==> config.mk <==
export PLATFORM = asap7
export DESIGN_NAME = alu_result_sink_flat
export DESIGN_NICKNAME = d
export VERILOG_FILES = /design/src/rtl/alu_result_if.sv /design/src/rtl/alu_result_sink.sv /design/src/flat_wrapper.sv
export SDC_FILE = /design/constraint.sdc
export NUM_CORES = 1
export LEC_CHECK = 0
export ABC_AREA = 0
export BUFFER_PORTS_ARGS = -buffer_cell BUFx2_ASAP7_75t_R
export CAP_MARGIN = 10
export CORE_UTILIZATION = 30
export CORNER = TC
export DETAILED_ROUTE_END_ITERATION = 16
export PLACE_DENSITY = 0.47
export SETUP_SLACK_MARGIN = 2.0
export SLEW_MARGIN = 25
export SYNTH_ARGS = -nofsm -noshare
export SYNTH_HDL_FRONTEND = slang
export SYNTH_SLANG_ARGS = --single-unit
==> constraint.sdc <==
# times in ps, capacitances in fF
create_clock -name i_CLK -period 266 [get_ports i_CLK]
set_input_delay 26.6 -clock i_CLK [delete_from_list [all_inputs] [get_ports i_CLK]]
set_output_delay 26.6 -clock i_CLK [all_outputs]
set_load 5 [all_outputs]
==> src/rtl/alu_result_if.sv <==
// Ready/valid result stream plus pop-driven reader port of the ALU result sink.
// Handshake: a result transfers on a rising edge where i_VALID and o_READY are both 1; i_DATA must stay stable while i_VALID waits for o_READY.
interface alu_result_if #(
  parameter int WIDTH = 4,
  parameter int DEPTH = 4,
  parameter int CNTW  = 8
);
  localparam int LW = $clog2(DEPTH) + 1;

  logic             i_VALID;
  logic [WIDTH-1:0] i_DATA;
  logic             o_READY;
  logic             i_HOLD;
  logic             i_POP;
  logic [WIDTH-1:0] o_DATA;
  logic             o_EMPTY;
  logic             o_FULL;
  logic [LW-1:0]    o_LEVEL;
  logic [CNTW-1:0]  o_COUNT;
  logic             o_UNDERFLOW;

  modport master (
    output i_VALID, i_DATA, i_HOLD, i_POP,
    input  o_READY, o_DATA, o_EMPTY, o_FULL, o_LEVEL, o_COUNT, o_UNDERFLOW
  );

  modport slave (
    input  i_VALID, i_DATA, i_HOLD, i_POP,
    output o_READY, o_DATA, o_EMPTY, o_FULL, o_LEVEL, o_COUNT, o_UNDERFLOW
  );
endinterface

==> src/rtl/alu_result_sink.sv <==
// Consumer end of the ALU result stream: FIFO buffer with back-pressure,
// saturating accepted-result counter and sticky underflow flag.
module alu_result_sink #(
  parameter int WIDTH = 4,
  parameter int DEPTH = 4,
  parameter int CNTW  = 8
) (
  input logic        i_CLK,
  input logic        i_RSTn,
  alu_result_if.slave bus
);
  localparam int AW = $clog2(DEPTH);
  localparam int PW = AW + 1;

  logic [WIDTH-1:0] mem [DEPTH];
  logic [PW-1:0]    wr_ptr;
  logic [PW-1:0]    rd_ptr;
  logic [CNTW-1:0]  count;
  logic             underflow;
  logic             empty;
  logic             full;
  logic             ready;
  logic             push;
  logic             pop;

  // Extra pointer MSB distinguishes full from empty when the low bits match.
  assign empty = (wr_ptr == rd_ptr);
  assign full  = (wr_ptr[AW-1:0] == rd_ptr[AW-1:0]) && (wr_ptr[AW] != rd_ptr[AW]);
  assign ready = i_RSTn && !full && !bus.i_HOLD;
  assign push  = bus.i_VALID && ready;
  assign pop   = bus.i_POP && !empty;

  always_ff @(posedge i_CLK or negedge i_RSTn) begin
    if (!i_RSTn) begin
      wr_ptr <= '0;
      rd_ptr <= '0;
      for (int i = 0; i < DEPTH; i++) mem[i] <= '0;
    end else begin
      if (push) begin
        mem[wr_ptr[AW-1:0]] <= bus.i_DATA;
        wr_ptr              <= wr_ptr + 1'b1;
      end
      if (pop) rd_ptr <= rd_ptr + 1'b1;
    end
  end

  always_ff @(posedge i_CLK or negedge i_RSTn) begin
    if (!i_RSTn) begin
      count     <= '0;
      underflow <= 1'b0;
    end else begin
      if (push && (count != {CNTW{1'b1}})) count <= count + 1'b1;
      if (bus.i_POP && empty) underflow <= 1'b1;
    end
  end

  assign bus.o_READY     = ready;
  assign bus.o_DATA      = mem[rd_ptr[AW-1:0]];
  assign bus.o_EMPTY     = empty;
  assign bus.o_FULL      = full;
  assign bus.o_LEVEL     = wr_ptr - rd_ptr;
  assign bus.o_COUNT     = count;
  assign bus.o_UNDERFLOW = underflow;
endmodule
==> src/flat_wrapper.sv <==
// flat-port wrapper written by rule: the top's interface ports become plain ports
module alu_result_sink_flat 
#(
  parameter int WIDTH = 4,
  parameter int DEPTH = 4,
  parameter int CNTW  = 8
)
  (i_CLK, i_RSTn, bus_i_VALID, bus_i_DATA, bus_i_HOLD, bus_i_POP, bus_o_READY, bus_o_DATA, bus_o_EMPTY, bus_o_FULL, bus_o_LEVEL, bus_o_COUNT, bus_o_UNDERFLOW);
  alu_result_if #(.WIDTH(WIDTH), .DEPTH(DEPTH), .CNTW(CNTW)) bus_i ();
  input logic i_CLK;
  input logic i_RSTn;
  input wire logic [$bits(bus_i.i_VALID)-1:0] bus_i_VALID;
  input wire logic [$bits(bus_i.i_DATA)-1:0] bus_i_DATA;
  input wire logic [$bits(bus_i.i_HOLD)-1:0] bus_i_HOLD;
  input wire logic [$bits(bus_i.i_POP)-1:0] bus_i_POP;
  output wire logic [$bits(bus_i.o_READY)-1:0] bus_o_READY;
  output wire logic [$bits(bus_i.o_DATA)-1:0] bus_o_DATA;
  output wire logic [$bits(bus_i.o_EMPTY)-1:0] bus_o_EMPTY;
  output wire logic [$bits(bus_i.o_FULL)-1:0] bus_o_FULL;
  output wire logic [$bits(bus_i.o_LEVEL)-1:0] bus_o_LEVEL;
  output wire logic [$bits(bus_i.o_COUNT)-1:0] bus_o_COUNT;
  output wire logic [$bits(bus_i.o_UNDERFLOW)-1:0] bus_o_UNDERFLOW;
  assign bus_i.i_VALID = bus_i_VALID;
  assign bus_i.i_DATA = bus_i_DATA;
  assign bus_i.i_HOLD = bus_i_HOLD;
  assign bus_i.i_POP = bus_i_POP;
  assign bus_o_READY = bus_i.o_READY;
  assign bus_o_DATA = bus_i.o_DATA;
  assign bus_o_EMPTY = bus_i.o_EMPTY;
  assign bus_o_FULL = bus_i.o_FULL;
  assign bus_o_LEVEL = bus_i.o_LEVEL;
  assign bus_o_COUNT = bus_i.o_COUNT;
  assign bus_o_UNDERFLOW = bus_i.o_UNDERFLOW;
  alu_result_sink #(.WIDTH(WIDTH), .DEPTH(DEPTH), .CNTW(CNTW)) u_core (.i_CLK(i_CLK), .i_RSTn(i_RSTn), .bus(bus_i));
endmodule
==> results of run 1 <==
[metrics by stage]
step	setup slack, ps	instance area, sq um
4_1_cts	-23.6	33.6
5_1_grt	-29.7	34.5
6_report	-20.5	34.5
3_5_place_dp	20.7	31.0
3_3_place_gp	20.0	31.0
2_1_floorplan	-5.25	26.2
[logic make-up after synthesis]
kind of cell	after synthesis	share of synthesized area [%]
AOI/OAI and AO/OA	33	12.7
xor gates and xnor gates	15	9.77
adders and majority gates	1	0.824
buffers and inverters	41	8.36
DFF	31	47.4
other	1	0.177
and+or+nand+nor	55	20.7
[cells in the final DEF (no fill, tap or decap), drive strengths merged, types with 4 or more instances in the layout]
| cell type | instances |
|---|---|
| NOR2 | 7 |
| AND5 | 4 |
| NAND2 | 10 |
| OR5 | 4 |
| AO21 | 25 |
| OR4 | 4 |
| TIEHI | 31 |
| XNOR2 | 11 |
| AND3 | 18 |
| BUF | 67 |
| INV | 37 |
| OA211 | 5 |
| OR3 | 7 |
| XOR2 | 4 |
| DFFASRHQN | 31 |
[metal layers]
metal,vias up,routed length [um],global-route usage (%)
M6,0,0,0
M2,1021,221,12.3
M7,-,0,0
M5,0,22,1.88
M3,83,243,9.99
M1,735,-,-
M4,21,41,2.04
[state kept, by name (all words and copies together) (netlist names)]
name                    cells
u_core.mem                 16
u_core.wr_ptr               3
u_core.rd_ptr               3
u_core.bus.o_COUNT          8
u_core.bus.o_UNDERFLOW      1
[cells in the mapped netlist]
cell type,count,share of area [%]
INVx1,35,6.2
DFFASRHQNx1,31,47
AO21x1,25,8.8
AND3x1,18,6.4
NAND2x1,10,3.5
XNOR2x2,10,6.5
NOR2x1,7,2.5
OR3x1,6,2.1
OA211x2,5,2.4
AND5x1,4,1.9
OR4x1,4,1.6
OR5x1,4,1.9
XOR2x2,4,2.6
BUFx2,2,0.59
BUFx3,2,0.71
AND4x1,1,0.41
AOI21x1,1,0.47
AOI22x1,1,0.59
BUFx6f,1,0.59
FAx1,1,0.82
INVx3,1,0.29
OAI21x1,1,0.47
OR3x2,1,0.41
TIEHIx1,1,0.18
XNOR2x1,1,0.71
[worst paths after layout]
kind / depth (start not counted) / end / slack, ps / from
setup reg to reg: 8 / u_core.mem[4] / -13 / u_core.wr_ptr[1]
min in group i_CLK: 3 / u_core.mem[8] / 8 / bus_i_DATA[0]
hold / removal: 3 / u_core.mem[13] / 2 / i_RSTn
hold reg to reg: 1 / u_core.bus.o_COUNT[7] / 58 / u_core.bus.o_COUNT[7]
setup / recovery: 5 / bus_o_READY / -21 / u_core.wr_ptr[1]
max in group asynchronous: 3 / u_core.bus.o_COUNT[4] / 234 / i_RSTn
[cell type report]
class / count / area share (%)
well taps: 66 / 5.58
clock buffers: 7 / 1.86
multi-input cells: 104 / 32.6
clock inverters: 1 / 0.253
inverters: 36 / 4.82
repair buffers: 60 / 16.9
tie cells: 31 / 3.93
flip-flops and latches: 31 / 34.1
[report_power, final]
part	switching, mW	internal (mW)	total (mW)
registers	0.0335	0.215	0.249
clock network	0.0504	0.0403	0.0906
logic	0.338	0.356	0.693
total	0.422	0.611	1.03
[timing repair]
action                                 in CTS  in global routing
gates cloned                                0                  3
hold buffers                                2                  0
setup endpoints to repair                   9                 31
pin swaps                                   9                 17
setup buffers                              11                  2
endpoints found under the hold margin      33                  0
resized for setup                          27                 10
[worst reg2reg max path, stage delays in order, from the launching register on]
cell	delay [ps]
DFFASRHQNx1	67
BUFx3	24
XOR2x2	27
OR3x2	43
BUFx3	24
BUFx6f	21
BUFx12f	21
NAND2x2	16
AO21x1	20
==> reports/summary.txt, run 1 <==
Fmax = 3490 MHz
DR pass1 iterations = 4
Num rows = 33
Top cell by count, worst path = BUFx3
Initial DRC count = 34
I/O pins = 28
Synthesis-to-finish area growth = 39.3%
Share of cells above drive strength 1 = 35.9%
Worst setup margin = -20.5 ps
CP Cell Sequence = BUFx3 > XOR2x2 > OR3x2 > AND3x1 > BUFx3
WHS = 2.09 ps
Initial core utilization = 30.8%
Worst path max stage delay = 67 ps
Synth Cell Area = 24.8 sq um
CTS Buffer Depth = 2
Leak Pwr = 26.0 nW
Required @ worst endpoint = 239 ps
Synth Area per Inst = 0.140 sq um
Post-Synthesis Cells = 177
Family with the most delay on the worst path = flip-flops
Total CTS buffers = 5
Worst clock skew = 4.92 ps
Data arrival time of the worst path = 260 ps
Final Cycle Share = 108%
CTS tree = built
Die X = 11.1 um
Worst Path Buf+Inv = 2
Dpl cells = 310
Die area = 123 sq um
Antenna Violating Nets Remaining = 0
Total Routing Usage GR = 5.34%
Slowest cell on crit path = DFFASRHQNx1
Crit Path Max Fanout = 3
Final design utilization = 43.0%
FF+latch area = 11.8 sq um
Setup TNS Final = -241 ps
VDD IR max = 7670 uV
Yosys reg bits = 31
CP Class = register to output pin
MaxCap Viol Count = 0
Die span in y = 11.1 um
Diode count = 0
Vias per inst = 5.54
Largest net degree at the start of global routing = 21
H-tree depth = 2
Setup violations, final = 24
Port Buf Inserts = 27
Layout fillers = 440
Total of warnings raised by yosys = 1
Hold Crit Class = primary input to asynchronous set/reset pin
Clock-pin slew on the worst setup and hold paths = 32 ps
Remaining Overflow, GRT = 0
Count of pins over their slew limit = 0
Residual DRC = 0
Failing checks = negative setup slack
Drt wl/cell = 1.57 um
Area of the multi-input gates = 11.3 sq um
Nets = 279
Distinct cells, synth = 25
CTS sink cnt = 31
Vias = 1,860
Post-synthesis sequential area ratio = 47.4%
Global-route wire length before repair = 831 um
Overall Power = 1.03 mW
Run status = finished, violations left
Crit start category = register
Worst slew margin = 81.2%
Number of global-route vias before repair = 1,749
P per Cell Area = 29,900 nW/um^2
Placer Congestion = 0.531
Fin cells = 336
Worst setup EP type = output pin
RSZ-0062 raised after global routing = true
CTS root buffer = BUFx2
Final hold vios = 0
DP HPWL = 390 um
Placeable Area = 80.4 sq um
Routed wire length = 528 um
Clock Latency Late Sink = 52 ps
Worst slew pin tran = 60.1 ps
Period minus WS final = 287 ps
Note: power is estimated with default switching activity, not from simulation.
==> run 2: changes to the inputs <==
CORE_ASPECT_RATIO = 2   (was unset)
SLEW_MARGIN = unset   (was 25)
==> run 2 against run 1 <==
Critical endpoint unchanged. Clock skew decreased by 2.2 ps. The run still ends with negative setup slack unresolved. Worst setup slack about the same. Critical path depth unchanged. Fmax about the same. Combinational power about the same. Non-clock buffer count increased by 2. Register-to-register slack about the same.
==> reports/summary.txt, run 2 (synthesis gave the netlist of run 1 again) <==
Remaining Overflow, GRT = 0 (unchanged)
Flop-to-flop setup slack = -12 ps (about the same)
Crit Reg-Reg Endpoint = u_core.mem[14]
Antenna Violating Nets Remaining = 0 (unchanged)
Layout fillers = 461 (+4.8%)
Clock Latency Late Sink = 54 ps (+2 ps)
Worst slew pin tran = 63.4 ps (+3.32 ps)
Run status = finished, violations left
Initial core utilization = 30.6% (-0.19 points)
CTS Buffer Depth = 2 (unchanged)
VDD IR max = 5030 uV (-34%)
Total CTS buffers = 5 (unchanged)
Diode count = 0 (unchanged)
Fin area = 35.5 sq um (+2.9%)
Fmax = 3490 MHz (about the same)
Setup violations, final = 24 (unchanged)
Initial DRC count = 31 (-8.8%)
Max reg flops = 16 (unchanged)
Nets = 281 (+0.72%)
CP Class = register to output pin
Commonest non-fill, non-tap cells in the layout = INVx1 (33), DFFASRHQNx1 (31), TIEHIx1 (31)
Leak Pwr = 26.0 nW (+0.16%)
Hold Crit Class = primary input to asynchronous set/reset pin
Crit start category = register
Slowest cell on crit path = DFFASRHQNx1
Residual DRC = 0 (unchanged)
Die X = 8.43 um (-24%)
Cells on worst reg2reg path = 8 (unchanged)
Port Buf Inserts = 27 (unchanged)
Final Cycle Share = 108% (about the same)
CTS root buffer = BUFx4
Die span in y = 14.9 um (+34%)
Data arrival time of the worst path = 260 ps (about the same)
M4 wire length = 36 um (-12%)
Worst path max stage delay = 63 ps (-4 ps)
Post-Place Worst Slack = 7.51 ps (-13.2 ps)
WL M2 = 172 um (-22%)
GR M2 Demand/Resource = 9.10% (-3.2 points)
Worst slew margin = 80.2% (-1.0 points)
Required @ worst endpoint = 239 ps (about the same)
Worst setup margin = -20.5 ps (-0.0242 ps)
Count of pins over their slew limit = 0 (unchanged)
MaxCap Viol Count = 0 (unchanged)
Total Routing Usage GR = 5.78% (+0.44 points)
Largest net degree at the start of global routing = 21 (unchanged)
Vias per inst = 5.01 (-9.5%)
CTS sink cnt = 31 (unchanged)
Synthesis-to-finish area growth = 43.4%
DR pass1 iterations = 2 (-2)
DP HPWL = 436 um (+12%)
WL M3 = 345 um (+42%)
Overall Power = 1.04 mW (+0.92%)
Worst setup EP type = output pin
Crit Path Max Fanout = 3 (unchanged)
Drt wl/cell = 1.56 um (-0.55%)
Clock-pin slew on the worst setup and hold paths = 19 ps (-13 ps)
Failing checks = negative setup slack
Vias = 1,833 (-1.5%)
Placed cell areas = 31.7 sq um (+2.5%)
I/O pins = 28 (unchanged)
Placer Congestion = 0.538 (+1.4%)
GRT M4 Usage = 2.22% (+0.18 points)
Period minus WS final = 287 ps (+0.0242 ps)
Worst clock skew = 2.70 ps (-2.23 ps)
H-tree depth = 2 (unchanged)
Final hold vios = 0 (unchanged)
Top reg by flops = u_core.mem
Share of cells above drive strength 1 = 36.0% (+0.10 points)
Final design utilization = 43.9% (+0.97 points)
CP Cell Sequence = BUFx3 > XOR2x2 > OR3x2 > AND3x1 > BUFx3
Global-route wire length before repair = 861 um (+3.6%)
P per Cell Area = 29,300 nW/um^2 (-1.9%)
M3 Use GR = 13.9% (+3.9 points)
Num rows = 47 (+42%)
RR Startpoint = u_core.wr_ptr[0]
Commonest non-fill, non-tap cell in the layout = INVx1
Routed wire length = 572 um (+8.3%)
Placeable Area = 80.9 sq um (+0.64%)
Top cell by count, worst path = BUFx3
Grt peak-use layer = M3
Number of global-route vias before repair = 1,799 (+2.9%)
CTS tree = built
Die area = 125 sq um (+1.8%)
RSZ-0062 raised after global routing = true
## run 2: metrics by stage
| stage | hold WS, ps | setup TNS, ps | instances |
|---|---|---|---|
| detailed placement | 52.0 | 0 | 339 |
| global route | 3.29 | -431 | 366 |
| floorplan | 5.44 | -11.0 | 207 |
| global placement | 51.6 | 0 | 339 |
| CTS | 3.96 | -161 | 357 |
| finish | 3.82 | -240 | 366 |
## run 2: final cells by class
cell class	instances	area (sq um)	share of cell area, %
Tap cell	94	2.74	7.72
Sequential cell	31	11.8	33.1
Clock buffer	8	0.860	2.42
Timing Repair Buffer	62	5.95	16.7
Tie cell	31	1.36	3.82
Multi-Input combinational cell	104	11.2	31.5
Inverter	36	1.66	4.68
## run 2: report_power, final
part / total [mW] / switching [mW] / internal [mW]
Sequential: 0.248 / 0.0323 / 0.216
Combinational: 0.690 / 0.340 / 0.350
Clock: 0.104 / 0.0467 / 0.0569
## run 2: what timing repair did
action | 4_1_cts | 5_1_grt
pin swaps | 7 | 14
endpoints found under the setup margin | 9 | 32
hold buffers | 2 | 0
hold endpoints to repair | 33 | 0
setup buffers | 8 | 8
gates cloned | 0 | 1
gates resized for setup | 27 | 13
## run 2: metal layers
metal / up-vias / share of wire (%)
M1: 739 / -
M2: 1025 / 30
M3: 52 / 60
M4: 17 / 6.3
M5: 0 / 3.0
M6: 0 / 0
M7: - / 0
## run 2: critical path: cells and delay by family, from the launching register on
family,cells,cell delay [ps]
DFF,1,63
buffers and inverters,2,47
xor gates and xnor gates,1,29
and+or+nand+nor,2,66
## run 2: how the worst max path moves through the flow
stage	from	to	cells past startpoint
finish	u_core.wr_ptr[0]	bus_o_READY	5
global route	u_core.wr_ptr[1]	bus_o_READY	5
CTS	u_core.rd_ptr[0]	bus_o_READY	5
detailed placement	u_core.wr_ptr[1]	u_core.mem[6]	5
global placement	u_core.wr_ptr[1]	u_core.bus.o_COUNT[6]	5
floorplan	u_core.rd_ptr[1]	u_core.bus.o_COUNT[6]	6
